--- config.mk ---
export PLATFORM = asap7
export DESIGN_NAME = mc_control_flat
export DESIGN_NICKNAME = d
export VERILOG_FILES = /design/src/rtl/mc_control_if.sv /design/src/rtl/mc_control.sv /design/src/flat_wrapper.sv
export SDC_FILE = /design/constraint.sdc
export NUM_CORES = 1
export LEC_CHECK = 0
export BUFFER_PORTS_ARGS = -buffer_cell BUFx2_ASAP7_75t_R
export CAP_MARGIN = 20
export CORE_MARGIN = 1
export CORE_UTILIZATION = 48
export CORNER = BC
export CTS_CLUSTER_SIZE = 28
export DETAILED_ROUTE_END_ITERATION = 8
export GPL_TIMING_DRIVEN = 0
export PLACE_DENSITY_LB_ADDON = 0.3
export SLEW_MARGIN = 20
export SYNTH_ARGS = -nofsm -noshare
export SYNTH_HDL_FRONTEND = slang
export SYNTH_SLANG_ARGS = --single-unit
--- constraint.sdc ---
# times in ps, capacitances in fF
create_clock -name clk -period 200 [get_ports clk]
set_clock_uncertainty 10 [all_clocks]
set_input_delay 30 -clock clk [delete_from_list [all_inputs] [get_ports clk]]
set_output_delay 30 -clock clk [all_outputs]
set_load 0.5 [all_outputs]
--- src/rtl/mc_control_if.sv ---
// Control-to-datapath bundle for the multicycle core: instruction/status inputs to the
// controller and the ALU OP/shamt and datapath strobes it produces.
interface mc_control_if #(
  parameter int OP_W = 4
);
  logic            run;
  logic [31:0]     instr;
  logic            zero_flag;
  logic            mem_ready;
  logic [OP_W-1:0] alu_op;
  logic [4:0]      shamt;
  logic            alu_src_a;
  logic [1:0]      alu_src_b;
  logic            ir_write;
  logic            pc_write;
  logic            pc_write_cond;
  logic            mem_read;
  logic            mem_write;
  logic            reg_write;
  logic            reg_dst;
  logic            mem_to_reg;
  logic [1:0]      pc_src;
  logic            busy;
  logic            illegal;

  modport master (
    input  run, instr, zero_flag, mem_ready,
    output alu_op, shamt, alu_src_a, alu_src_b, ir_write, pc_write, pc_write_cond,
           mem_read, mem_write, reg_write, reg_dst, mem_to_reg, pc_src, busy, illegal
  );

  modport slave (
    output run, instr, zero_flag, mem_ready,
    input  alu_op, shamt, alu_src_a, alu_src_b, ir_write, pc_write, pc_write_cond,
           mem_read, mem_write, reg_write, reg_dst, mem_to_reg, pc_src, busy, illegal
  );
endinterface

--- src/rtl/mc_control.sv ---
// Multicycle control FSM: sequences FETCH..WRITEBACK, decodes instr into ALU OP/shamt
// and datapath selects, and handshakes with a wait-state memory port.
module mc_control #(
  parameter int OP_W      = 4,
  parameter bit TRAP_HOLD = 1'b1
) (
  input logic          clk,
  input logic          rst,
  mc_control_if.master bus
);
  typedef enum logic [3:0] {
    IDLE, FETCH, DECODE, EXEC_R, WB_R, EXEC_I, WB_I, ADDR,
    MEM_RD, MEM_WB, MEM_WR, BRANCH, JUMP, TRAP
  } state_t;

  typedef enum logic [OP_W-1:0] {
    ALU_SLL  = OP_W'(0),  ALU_SRL  = OP_W'(1),  ALU_SRA  = OP_W'(2),  ALU_SLLV = OP_W'(3),
    ALU_SRLV = OP_W'(4),  ALU_SRAV = OP_W'(5),  ALU_ADD  = OP_W'(6),  ALU_SUB  = OP_W'(7),
    ALU_AND  = OP_W'(8),  ALU_OR   = OP_W'(9),  ALU_XOR  = OP_W'(10), ALU_NOR  = OP_W'(11),
    ALU_SLT  = OP_W'(12), ALU_SLTU = OP_W'(13)
  } alu_op_t;

  localparam logic [5:0] OPC_RTYPE = 6'h00;
  localparam logic [5:0] OPC_J     = 6'h02;
  localparam logic [5:0] OPC_BEQ   = 6'h04;
  localparam logic [5:0] OPC_BNE   = 6'h05;
  localparam logic [5:0] OPC_LW    = 6'h23;
  localparam logic [5:0] OPC_SW    = 6'h2B;

  typedef struct packed {
    alu_op_t    alu_op;
    logic [4:0] shamt;
    logic       alu_src_a;
    logic [1:0] alu_src_b;
    logic       pc_write;
    logic       pc_write_cond;
    logic       mem_read;
    logic       mem_write;
    logic       reg_write;
    logic       reg_dst;
    logic       mem_to_reg;
    logic [1:0] pc_src;
    logic       busy;
    logic       illegal;
  } ctl_t;

  state_t     state, nxt;
  ctl_t       ctl_q, ctl_d;
  alu_op_t    r_op, i_op;
  logic       r_ok;
  logic [5:0] opcode, funct;
  logic       fetch_done, taken;

  assign opcode = bus.instr[31:26];
  assign funct  = bus.instr[5:0];

  always_comb begin
    r_ok = 1'b1;
    r_op = ALU_ADD;
    case (funct)
      6'h00:        r_op = ALU_SLL;
      6'h02:        r_op = ALU_SRL;
      6'h03:        r_op = ALU_SRA;
      6'h04:        r_op = ALU_SLLV;
      6'h06:        r_op = ALU_SRLV;
      6'h07:        r_op = ALU_SRAV;
      6'h20, 6'h21: r_op = ALU_ADD;
      6'h22, 6'h23: r_op = ALU_SUB;
      6'h24:        r_op = ALU_AND;
      6'h25:        r_op = ALU_OR;
      6'h26:        r_op = ALU_XOR;
      6'h27:        r_op = ALU_NOR;
      6'h2A:        r_op = ALU_SLT;
      6'h2B:        r_op = ALU_SLTU;
      default:      r_ok = 1'b0;
    endcase
  end

  always_comb begin
    i_op = ALU_ADD;
    case (opcode)
      6'h0A:   i_op = ALU_SLT;
      6'h0B:   i_op = ALU_SLTU;
      6'h0C:   i_op = ALU_AND;
      6'h0D:   i_op = ALU_OR;
      6'h0E:   i_op = ALU_XOR;
      default: i_op = ALU_ADD;
    endcase
  end

  always_comb begin
    nxt = state;
    case (state)
      IDLE:   if (bus.run) nxt = FETCH;
      FETCH:  if (bus.mem_ready) nxt = DECODE;
      DECODE: begin
        case (opcode)
          OPC_RTYPE:                      nxt = EXEC_R;
          OPC_LW, OPC_SW:                 nxt = ADDR;
          OPC_BEQ, OPC_BNE:               nxt = BRANCH;
          OPC_J:                          nxt = JUMP;
          6'h08, 6'h09, 6'h0A, 6'h0B,
          6'h0C, 6'h0D, 6'h0E:            nxt = EXEC_I;
          default:                        nxt = TRAP;
        endcase
      end
      EXEC_R: nxt = r_ok ? WB_R : TRAP;
      EXEC_I: nxt = WB_I;
      ADDR:   nxt = (opcode == OPC_LW) ? MEM_RD : MEM_WR;
      MEM_RD: if (bus.mem_ready) nxt = MEM_WB;
      MEM_WR: if (bus.mem_ready) nxt = FETCH;
      WB_R, WB_I, MEM_WB, BRANCH, JUMP: nxt = FETCH;
      TRAP:   if (!TRAP_HOLD) nxt = FETCH;
      default: nxt = IDLE;
    endcase
  end

  // Outputs are decoded from the next state and registered with it, so they stay
  // Moore (a function of the current state) yet come straight from flops.
  always_comb begin
    ctl_d        = '0;
    ctl_d.alu_op = ALU_SLL;
    case (nxt)
      FETCH:  begin ctl_d.mem_read = 1'b1; ctl_d.alu_src_b = 2'd1; ctl_d.alu_op = ALU_ADD; end
      DECODE: begin ctl_d.alu_src_b = 2'd3; ctl_d.alu_op = ALU_ADD; end
      EXEC_R: begin ctl_d.alu_src_a = 1'b1; ctl_d.alu_op = r_op; ctl_d.shamt = bus.instr[10:6]; end
      WB_R:   begin ctl_d.reg_write = 1'b1; ctl_d.reg_dst = 1'b1; end
      EXEC_I: begin ctl_d.alu_src_a = 1'b1; ctl_d.alu_src_b = 2'd2; ctl_d.alu_op = i_op; end
      WB_I:   ctl_d.reg_write = 1'b1;
      ADDR:   begin ctl_d.alu_src_a = 1'b1; ctl_d.alu_src_b = 2'd2; ctl_d.alu_op = ALU_ADD; end
      MEM_RD: ctl_d.mem_read = 1'b1;
      MEM_WB: begin ctl_d.reg_write = 1'b1; ctl_d.mem_to_reg = 1'b1; end
      MEM_WR: ctl_d.mem_write = 1'b1;
      BRANCH: begin
        ctl_d.alu_src_a     = 1'b1;
        ctl_d.alu_op        = ALU_SUB;
        ctl_d.pc_src        = 2'd1;
        ctl_d.pc_write_cond = 1'b1;
      end
      JUMP:   begin ctl_d.pc_src = 2'd2; ctl_d.pc_write = 1'b1; end
      TRAP:   ctl_d.illegal = 1'b1;
      default: ;
    endcase
    ctl_d.busy = (nxt != IDLE) && (nxt != TRAP);
  end

  always_ff @(posedge clk) begin
    if (rst) begin
      state <= IDLE;
      ctl_q <= '0;
    end else begin
      state <= nxt;
      ctl_q <= ctl_d;
    end
  end

  // The fetch strobes and the branch decision track this cycle's mem_ready / zero_flag.
  assign fetch_done = (state == FETCH) && bus.mem_ready;
  assign taken      = (opcode == OPC_BNE) ? !bus.zero_flag : bus.zero_flag;

  assign bus.alu_op        = ctl_q.alu_op;
  assign bus.shamt         = ctl_q.shamt;
  assign bus.alu_src_a     = ctl_q.alu_src_a;
  assign bus.alu_src_b     = ctl_q.alu_src_b;
  assign bus.ir_write      = fetch_done;
  assign bus.pc_write      = ctl_q.pc_write | fetch_done | ((state == BRANCH) && taken);
  assign bus.pc_write_cond = ctl_q.pc_write_cond;
  assign bus.mem_read      = ctl_q.mem_read;
  assign bus.mem_write     = ctl_q.mem_write;
  assign bus.reg_write     = ctl_q.reg_write;
  assign bus.reg_dst       = ctl_q.reg_dst;
  assign bus.mem_to_reg    = ctl_q.mem_to_reg;
  assign bus.pc_src        = ctl_q.pc_src;
  assign bus.busy          = ctl_q.busy;
  assign bus.illegal       = ctl_q.illegal;
endmodule

--- src/flat_wrapper.sv ---
// flat-port wrapper written by rule: the top's interface ports become plain ports
module mc_control_flat 
#(
  parameter int OP_W      = 4,
  parameter bit TRAP_HOLD = 1'b1
)
  (clk, rst, bus_run, bus_instr, bus_zero_flag, bus_mem_ready, bus_alu_op, bus_shamt, bus_alu_src_a, bus_alu_src_b, bus_ir_write, bus_pc_write, bus_pc_write_cond, bus_mem_read, bus_mem_write, bus_reg_write, bus_reg_dst, bus_mem_to_reg, bus_pc_src, bus_busy, bus_illegal);
  mc_control_if #(.OP_W(OP_W)) bus_i ();
  input logic clk;
  input logic rst;
  input wire logic [$bits(bus_i.run)-1:0] bus_run;
  input wire logic [$bits(bus_i.instr)-1:0] bus_instr;
  input wire logic [$bits(bus_i.zero_flag)-1:0] bus_zero_flag;
  input wire logic [$bits(bus_i.mem_ready)-1:0] bus_mem_ready;
  output wire logic [$bits(bus_i.alu_op)-1:0] bus_alu_op;
  output wire logic [$bits(bus_i.shamt)-1:0] bus_shamt;
  output wire logic [$bits(bus_i.alu_src_a)-1:0] bus_alu_src_a;
  output wire logic [$bits(bus_i.alu_src_b)-1:0] bus_alu_src_b;
  output wire logic [$bits(bus_i.ir_write)-1:0] bus_ir_write;
  output wire logic [$bits(bus_i.pc_write)-1:0] bus_pc_write;
  output wire logic [$bits(bus_i.pc_write_cond)-1:0] bus_pc_write_cond;
  output wire logic [$bits(bus_i.mem_read)-1:0] bus_mem_read;
  output wire logic [$bits(bus_i.mem_write)-1:0] bus_mem_write;
  output wire logic [$bits(bus_i.reg_write)-1:0] bus_reg_write;
  output wire logic [$bits(bus_i.reg_dst)-1:0] bus_reg_dst;
  output wire logic [$bits(bus_i.mem_to_reg)-1:0] bus_mem_to_reg;
  output wire logic [$bits(bus_i.pc_src)-1:0] bus_pc_src;
  output wire logic [$bits(bus_i.busy)-1:0] bus_busy;
  output wire logic [$bits(bus_i.illegal)-1:0] bus_illegal;
  assign bus_i.run = bus_run;
  assign bus_i.instr = bus_instr;
  assign bus_i.zero_flag = bus_zero_flag;
  assign bus_i.mem_ready = bus_mem_ready;
  assign bus_alu_op = bus_i.alu_op;
  assign bus_shamt = bus_i.shamt;
  assign bus_alu_src_a = bus_i.alu_src_a;
  assign bus_alu_src_b = bus_i.alu_src_b;
  assign bus_ir_write = bus_i.ir_write;
  assign bus_pc_write = bus_i.pc_write;
  assign bus_pc_write_cond = bus_i.pc_write_cond;
  assign bus_mem_read = bus_i.mem_read;
  assign bus_mem_write = bus_i.mem_write;
  assign bus_reg_write = bus_i.reg_write;
  assign bus_reg_dst = bus_i.reg_dst;
  assign bus_mem_to_reg = bus_i.mem_to_reg;
  assign bus_pc_src = bus_i.pc_src;
  assign bus_busy = bus_i.busy;
  assign bus_illegal = bus_i.illegal;
  mc_control #(.OP_W(OP_W), .TRAP_HOLD(TRAP_HOLD)) u_core (.clk(clk), .rst(rst), .bus(bus_i));
endmodule
==> results of run 1 <==
[cell families (layout without fill, tap and decap cells)]
logic type	Yosys count	in the layout	synth area share [%]
and+or+nand+nor	89	89	32.5
xor gates and xnor gates	4	4	2.48
DFF	27	27	29.8
buffers and inverters	64	121	15.7
AOI/OAI and AO/OA	47	47	19.6
[cells in the mapped netlist, drive strengths merged]
cell / count / area share (%)
AOI22: 1 / 0.55
OAI21: 3 / 1.3
AND2: 18 / 6.2
AO22: 1 / 0.50
OA211: 5 / 2.2
AOI211: 1 / 0.66
AOI21: 7 / 3.1
XOR2: 1 / 0.61
AND3: 17 / 5.6
OR4: 5 / 2.0
OAI22: 1 / 0.55
INV: 40 / 7.1
AO32: 1 / 0.44
NAND2: 10 / 3.8
BUF: 24 / 8.6
OA21: 9 / 3.5
AO221: 1 / 0.55
AND4: 8 / 3.3
AO21: 16 / 5.4
AO211: 1 / 0.88
OR3: 12 / 4.1
DFFHQN: 27 / 30
OR2: 4 / 1.4
NOR2: 9 / 3.2
AND5: 5 / 2.2
NAND3: 1 / 0.61
XNOR2: 3 / 1.9
[metal layers]
| layer | vias up | global-route usage [%] | wire, microns | part of all wire (%) |
|---|---|---|---|---|
| M4 | 21 | 2.14 | 44 | 9.4 |
| M1 | 873 | - | - | - |
| M2 | 1015 | 13.1 | 171 | 37 |
| M6 | 0 | 0 | 0 | 0 |
| M7 | - | 0 | 0 | 0 |
| M5 | 0 | 2.09 | 12 | 2.6 |
| M3 | 110 | 14.1 | 240 | 51 |
[stage by stage]
| step | worst slack, ps | power [mW] |
|---|---|---|
| 2_1_floorplan | -17.3 | 0.371 |
| 4_1_cts | -27.4 | 0.519 |
| 3_5_place_dp | -31.9 | 0.405 |
| 6_report | -29.0 | 0.522 |
| 3_3_place_gp | -32.2 | 0.404 |
| 5_1_grt | -32.7 | 0.537 |
[report_power, final]
| group | switching [mW] | internal [mW] | total [mW] |
|---|---|---|---|
| registers | 0.00352 | 0.222 | 0.226 |
| clock network | 0.0572 | 0.0546 | 0.112 |
| logic | 0.0875 | 0.0971 | 0.185 |
[layout make-up]
class	instances	area (sq um)	share of cell area (%)
Sequential cell	27	7.87	24.0
Inverter	40	1.90	5.79
Timing Repair Buffer	53	4.07	12.4
Tap cell	54	1.57	4.81
Clock buffer	4	0.452	1.38
Buffer	24	2.32	7.08
Multi-Input combinational cell	140	14.6	44.5
[worst min-delay path by stage]
stage               slack, ps                               to  depth (start not counted)
floorplan                  23   u_core.bus.shamt[0]$_SDFF_PP0_                          1
global placement           35  u_core.bus.alu_op[0]$_SDFF_PP0_                          2
detailed placement         35   u_core.bus.shamt[3]$_SDFF_PP0_                          2
CTS                         4   u_core.bus.shamt[3]$_SDFF_PP0_                          3
global route                4   u_core.bus.shamt[1]$_SDFF_PP0_                          3
finish                      5  u_core.bus.alu_op[0]$_SDFF_PP0_                          3
[repair_timing]
action                                 CTS  global route
gates resized for setup                  4             5
setup endpoints to repair               21            26
pin swaps                                2             1
hold buffers                             6             0
setup buffers                            4             4
cloned                                   0             0
endpoints found under the hold margin    9             0
[worst max-delay path: cells and delay by family, from the launching register on]
kind            cells  cell delay [ps]
flops               1               47
buf+inv             1               21
simple gates        4              101
compound gates      2               38
==> results.json, run 1 <==
{
  "critPathSlowestCell": "DFFHQNx1",
  "grt_max_degree": 16,
  "die-area_sq_um": 88.7,
  "grt_use_total_pct": 6.52,
  "synth_seq_area_share_pct": 29.8,
  "cp-start-kind": "flop",
  "ys_ff_latch": 27,
  "ys_warn_count": 1,
  "r2r_setup_slack_ps": -29,
  "status": "finished with violations",
  "path_class": "flop to flop",
  "drv_slew": 0,
  "final_common_cell": "BUFx2",
  "gp_congestion": 0.502,
  "first_iter_violations": 33,
  "cts_sinks": 27,
  "rr_worst_depth": 7,
  "power.leakage_nw": 23.3,
  "final_cell_mix": "BUFx2, INVx1, DFFHQNx1",
  "vias": 2019,
  "r2r-start": "u_core.state[2]$_SDFF_PP0_",
  "endpoint": "u_core.bus.alu_op[0]$_SDFF_PP0_",
  "crit_start": "u_core.state[2]$_SDFF_PP0_",
  "fin_cells": 342,
  "fin_util_pct": 61.2,
  "rsz0062_at_grt": "true",
  "r2r-end": "u_core.bus.alu_op[0]$_SDFF_PP0_",
  "layout-drive-gt1-share_pct": 49.0,
  "drtAntennaViolNets": 0,
  "ir_drop_mv": 3.08,
  "diodes": 0,
  "largest_register_ffs": 5,
  "required_ps": 218,
  "critical_path_peak_fanout": 9,
  "dp_cells": 324,
  "row_count": 27,
  "firstDrtPassIters": 2,
  "fin_crit_sh_pct": 114,
  "initial_core_util_pct": 49.3,
  "area_growth_pct": 24.0,
  "synth_area_sq_um": 26.4,
  "dpl-instance-area_sq_um": 30.9,
  "setup_violations": 23,
  "cp_common_cell": "AND4x2",
  "core-area_sq_um": 53.5,
  "io_pins": 61,
  "clock_latency_ps": 37,
  "port_buffers": 39,
  "arrival_ps": 247,
  "fmax_ghz": 4.37,
  "grt_overflow_total": 0,
  "drc_errors": 0,
  "cts_tree": "done",
  "maxCapViolations": 0,
  "fillers": 314,
  "max_slew.worst_pin.slew_ps": 52.3,
  "fin_hold_ws_ps": 4.61,
  "synth.lib_cells_used.distinct": 42,
  "hold_class": "input port to flop",
  "hpwl_microns": 384,
  "powerDensity_mw_per_mm2": 15900,
  "cts_root_buffer": "BUFx2",
  "viasPerCell": 5.90,
  "clk_pin_slew_ps": 31,
  "avgSynthCellArea_sq_um": 0.114,
  "die_y_microns": 9.42,
  "hold_violations": 0,
  "path_cells": "BUFx10 > AND4x2 > AND4x2 > NOR2x2 > OA211x2 > OR3x1 > AOI21x1",
  "cts_made_buffers": 3,
  "wl_per_cell_microns": 1.37,
  "slew_headroom_pct": 83.6,
  "violations": "negative setup slack",
  "wl_microns": 468,
  "dieWidth_microns": 9.42,
  "hp-start": "rst",
  "nets": 326,
  "synth_fp_nets": 268,
  "endpoint_kind": "flop",
  "grt_pass1_vias": 1882,
  "period_needed_ps": 229,
  "final_area_sq_um": 32.7,
  "cts_buffer_depth": 2,
  "grt_pass1_wl_microns": 761,
  "synth_cells": 231,
  "setup_ws_ps": -29.0,
  "ctsHtreeMaxLevel": 1,
  "slowest_delay_ps": 47,
  "setup_tns_ps": -386
}
(Power assumes the default switching activity.)
==> run 2, diff against run 1 <==
--- a/config.mk
+++ b/config.mk
@@ -10,6 +10,7 @@
 export CORE_MARGIN = 1
 export CORE_UTILIZATION = 48
 export CORNER = BC
+export CTS_CLUSTER_DIAMETER = 25
 export CTS_CLUSTER_SIZE = 28
 export DETAILED_ROUTE_END_ITERATION = 8
 export GPL_TIMING_DRIVEN = 0
==> constraint.sdc (replaced) <==
# times in ps, capacitances in fF
create_clock -name clk -period 200 [get_ports clk]
set_clock_uncertainty 10 [all_clocks]
set_input_delay 30 -clock clk [delete_from_list [all_inputs] [get_ports clk]]
set_output_delay 30 -clock clk [all_outputs]
set_load 5 [all_outputs]
==> results.json, run 2 (synthesis gave the netlist of run 1 again) <==
{
  "required_ps": 217,
  "core-area_sq_um": 53.5,
  "cp-start-kind": "flop",
  "cts_root_buffer": "BUFx2",
  "io_pins": 61,
  "hold_violations": 0,
  "first_iter_violations": 47,
  "drc_errors": 0,
  "endpoint_kind": "flop",
  "fmax_ghz": 4.43,
  "hold_class": "input port to flop",
  "cts_tree": "done",
  "port_buffers": 39,
  "drtAntennaViolNets": 0,
  "power.leakage_nw": 24.9,
  "place_ws_ps": -31.9,
  "firstDrtPassIters": 2,
  "viasPerCell": 5.75,
  "grt_overflow_total": 0,
  "cts_made_buffers": 3,
  "dieWidth_microns": 9.42,
  "cts_buffer_depth": 2,
  "critical_path_peak_fanout": 6,
  "path_class": "flop to flop",
  "wl_microns": 473,
  "ir_drop_mv": 3.41,
  "status": "finished with violations",
  "final_cell_mix": "BUFx2, INVx1, DFFHQNx1",
  "gp_congestion": 0.502,
  "dp_cells": 324,
  "maxCapViolations": 0,
  "ctsHtreeMaxLevel": 1,
  "setup_violations": 25,
  "final_common_cell": "BUFx2",
  "initial_core_util_pct": 49.3,
  "fillers": 311,
  "violations": "negative setup slack",
  "grt_use_total_pct": 6.70,
  "max_slew.worst_pin.slew_ps": 52.2,
  "clk_pin_slew_ps": 31,
  "rsz0062_at_grt": "true",
  "grt_pass1_wl_microns": 786,
  "hpwl_microns": 384,
  "wl_m2_microns": 176,
  "nets": 333,
  "dpl-instance-area_sq_um": 30.9,
  "powerDensity_mw_per_mm2": 16200,
  "setup_ws_ps": -25.6,
  "die_y_microns": 9.42,
  "vias": 2008,
  "drv_slew": 0,
  "m4_length_microns": 41,
  "final_area_sq_um": 33.9,
  "fin_util_pct": 63.4,
  "multi_input_area_sq_um": 14.8,
  "fin_crit_sh_pct": 113,
  "wl_per_cell_microns": 1.36,
  "seqCellArea_sq_um": 7.87,
  "die-area_sq_um": 88.7,
  "row_count": 27,
  "arrival_ps": 243,
  "layout-drive-gt1-share_pct": 50.8,
  "clock_latency_ps": 37,
  "setup_tns_ps": -322,
  "diodes": 0,
  "slew_headroom_pct": 83.7,
  "period_needed_ps": 226,
  "grt_pass1_vias": 1952,
  "m3_length_microns": 244,
  "largest_register_ffs": 5,
  "cts_sinks": 27,
  "fin_cells": 349,
  "grt_max_degree": 16,
  "area_growth_pct": 28.4
}
==> run 2: timing repair <==
action / CTS / global route
setup endpoints to repair: 21 / 26
setup buffers: 11 / 4
endpoints found under the hold margin: 9 / 0
cloned: 1 / 0
hold buffers: 6 / 0
resized for setup: 14 / 6
pin swaps: 14 / 19
==> run 2: worst max-delay path, cell delays in order (launching register included) <==
cell and delay (ps):
DFFHQNx1 42, BUFx6f 19, BUFx4f 16, OA211x2 22, AO211x2 21, OR2x2 18, OR4x2 38, OR2x2 20
AOI21x1 8
==> run 2: metrics by stage <==
stage	total power [mW]	hold WS (ps)
floorplan	0.390	22.9
global placement	0.422	34.7
detailed placement	0.423	35.0
CTS	0.543	4.16
global route	0.565	3.37
finish	0.550	4.85
==> run 2: layout make-up <==
cell class / instances / area share [%]
buffer: 23 / 6.75
clock buffer: 4 / 1.33
inverter: 40 / 5.54
multi-input combinational: 140 / 43.7
sequential: 27 / 23.2
tap: 54 / 4.64
timing repair buffer: 61 / 14.8
==> run 2: report_power, final <==
| part | total, mW | leakage [nW] | switching, mW | internal [mW] |
|---|---|---|---|---|
| sequential | 0.226 | 4.42 | 0.00365 | 0.222 |
| clock | 0.112 | 0.359 | 0.0575 | 0.0546 |
| combinational | 0.212 | 20.1 | 0.108 | 0.104 |
==> run 2: layer usage <==
layer | up-vias | global-route usage (%) | part of all wire [%]
M4 | 20 | 2.19 | 8.7
M7 | - | 0 | 0
M1 | 886 | - | -
M6 | 0 | 0 | 0
M3 | 89 | 14.6 | 52
M2 | 1013 | 13.3 | 37
M5 | 0 | 2.09 | 2.1
==> run 2: worst paths after layout <==
path	startpoint	to	slack, ps	cells past startpoint
hold / removal	rst	u_core.bus.alu_op[0]$_SDFF_PP0_	5	3
hold reg to reg	u_core.state[0]$_SDFF_PP0_	u_core.bus.mem_to_reg$_SDFF_PP0_	51	2
setup / recovery	u_core.state[1]$_SDFF_PP0_	u_core.bus.alu_op[0]$_SDFF_PP0_	-26	8
setup reg to reg	u_core.state[1]$_SDFF_PP0_	u_core.bus.alu_op[0]$_SDFF_PP0_	-26	8
==> run 3, diff against run 2 <==
--- a/config.mk
+++ b/config.mk
@@ -5,7 +5,7 @@
 export SDC_FILE = /design/constraint.sdc
 export NUM_CORES = 1
 export LEC_CHECK = 0
-export BUFFER_PORTS_ARGS = -buffer_cell BUFx2_ASAP7_75t_R
+export BUFFER_PORTS_ARGS = -buffer_cell BUFx4_ASAP7_75t_R
 export CAP_MARGIN = 20
 export CORE_MARGIN = 1
 export CORE_UTILIZATION = 48
==> results.json, run 3 (synthesis gave the netlist of run 1 again) <==
{
  "layout-drive-gt1-share_pct": 51.8,
  "rr_worst_depth": 7,
  "switching_share_pct": 31.9,
  "period_needed_ps": 224,
  "diodes": 0,
  "p_comb_share_pct": 42.0,
  "p_sw_uw": 171,
  "violations": "negative setup slack",
  "drtAntennaViolNets": 0,
  "r2r_setup_slack_ps": -24,
  "cp-start-kind": "flop",
  "initial_core_util_pct": 49.3,
  "ctsHtreeMaxLevel": 1,
  "r2r-start": "u_core.state[2]$_SDFF_PP0_",
  "io_pins": 61,
  "endpoint_kind": "flop",
  "port_buffers": 39,
  "dpl-instance-area_sq_um": 32.0,
  "setup_violations": 25,
  "wl_microns": 492,
  "final_common_cell": "BUFx4",
  "arrival_ps": 242,
  "row_count": 27,
  "hpwl_microns": 376,
  "required_ps": 219,
  "hold-path-endpoint": "u_core.bus.alu_op[0]$_SDFF_PP0_",
  "grt_pass1_vias": 1827,
  "grt_max_degree": 15,
  "dieWidth_microns": 9.42,
  "largest_register_ffs": 5,
  "cts_tree": "done",
  "cts_sinks": 27,
  "hold_class": "input port to flop",
  "holdPathStages": 3,
  "fillers": 293,
  "clk_pin_slew_ps": 31,
  "die_y_microns": 9.42,
  "dp_cells": 324,
  "setup_ws_ps": -23.8,
  "hp-start": "rst",
  "pwr-share-seq_pct": 42.1,
  "nets": 337,
  "powerDensity_mw_per_mm2": 15100,
  "cts_made_buffers": 3,
  "area_growth_pct": 33.9,
  "grt_pass1_wl_microns": 795,
  "die-area_sq_um": 88.7,
  "hold_violations": 0,
  "m3_length_microns": 247,
  "status": "finished with violations",
  "maxCapViolations": 0,
  "power.leakage_nw": 26.7,
  "wl_m2_microns": 173,
  "ir_drop_mv": 2.73,
  "slew_headroom_pct": 82.8,
  "cts_buffer_depth": 2,
  "viasPerCell": 5.92,
  "m4_length_microns": 49,
  "fmax_ghz": 4.47,
  "clock_latency_ps": 37,
  "final_area_sq_um": 35.4,
  "path_class": "flop to flop",
  "firstDrtPassIters": 2,
  "critical_path_peak_fanout": 8,
  "grt_overflow_total": 0,
  "clkPwrFrac_pct": 15.8,
  "cts_root_buffer": "BUFx2",
  "fin_cells": 353,
  "final_cell_mix": "BUFx4, INVx1, DFFHQNx1",
  "vias": 2089,
  "drc_errors": 0,
  "drv_slew": 0,
  "core-area_sq_um": 53.5,
  "first_iter_violations": 47,
  "fin_crit_sh_pct": 112,
  "p_int_uw": 365,
  "grt_use_total_pct": 6.92,
  "wl_per_cell_microns": 1.39,
  "rsz0062_at_grt": "true",
  "gp_congestion": 0.497,
  "max_slew.worst_pin.slew_ps": 55.1,
  "r2r-end": "u_core.bus.alu_op[0]$_SDFF_PP0_"
}
==> run 3: layout make-up <==
| cell class | count | area (sq um) | area share, % |
|---|---|---|---|
| inverter | 40 | 1.88 | 5.32 |
| timing repair buffer | 65 | 6.44 | 18.2 |
| clock buffer | 4 | 0.292 | 0.824 |
| tap | 54 | 1.57 | 4.45 |
| buffer | 23 | 2.23 | 6.30 |
| sequential | 27 | 7.87 | 22.2 |
| multi-input combinational | 140 | 15.1 | 42.6 |
==> run 3: worst max-delay path by stage <==
stage | end | startpoint | slack, ps | cells after the start
2_1_floorplan | u_core.bus.alu_op[0]$_SDFF_PP0_ | u_core.state[1]$_SDFF_PP0_ | -17 | 8
3_5_place_dp | bus_pc_write | bus_instr[29] | -35 | 7
5_1_grt | u_core.bus.busy$_SDFF_PP0_ | u_core.state[2]$_SDFF_PP0_ | -28 | 8
3_3_place_gp | bus_pc_write | bus_instr[29] | -35 | 7
6_report | u_core.bus.alu_op[0]$_SDFF_PP0_ | u_core.state[2]$_SDFF_PP0_ | -24 | 7
4_1_cts | u_core.bus.alu_op[0]$_SDFF_PP0_ | u_core.state[2]$_SDFF_PP0_ | -23 | 7
==> run 3: layer usage <==
layer / up-vias / global-route usage (%) / part of all wire (%)
M1: 894 / - / -
M2: 1064 / 13.3 / 35
M3: 108 / 14.8 / 50
M4: 23 / 2.52 / 10
M5: 0 / 2.87 / 4.3
M6: 0 / 0 / 0
M7: - / 0 / 0
==> run 3: through the flow <==
stage	power, mW	setup slack (ps)	utilization (%)	setup TNS, ps	hold WS (ps)
2_1_floorplan	0.390	-17.3	-	-135	22.9
3_3_place_gp	0.433	-34.7	59.8	-501	34.7
3_5_place_dp	0.434	-34.8	59.8	-518	34.7
4_1_cts	0.530	-22.8	64.6	-374	4.16
5_1_grt	0.550	-28.3	66.1	-515	2.52
6_report	0.536	-23.8	66.1	-407	3.45
==> run 3: timing repair <==
action | 4_1_cts | 5_1_grt
cloned | 0 | 0
gates resized for setup | 15 | 6
hold buffers | 6 | 0
endpoints found under the setup margin | 21 | 26
pin swaps | 20 | 6
endpoints found under the hold margin | 9 | 0
setup buffers | 14 | 6
==> run 3: critical path, cell delays in order (launching register included) <==
cell	delay [ps]
DFFHQNx1	47
BUFx10	21
AND4x2	32
AND4x2	31
NOR2x2	12
OA211x2	27
OR3x1	22
AOI21x1	9
==> run 3: power by group through the flow <==
| stage | combinational (mW) | clock, mW | sequential (mW) |
|---|---|---|---|
| floorplan | 0.156 | 0 | 0.234 |
| global placement | 0.199 | 0 | 0.234 |
| detailed placement | 0.200 | 0 | 0.234 |
| CTS | 0.220 | 0.0847 | 0.226 |
| global route | 0.233 | 0.0903 | 0.226 |
| finish | 0.225 | 0.0849 | 0.226 |
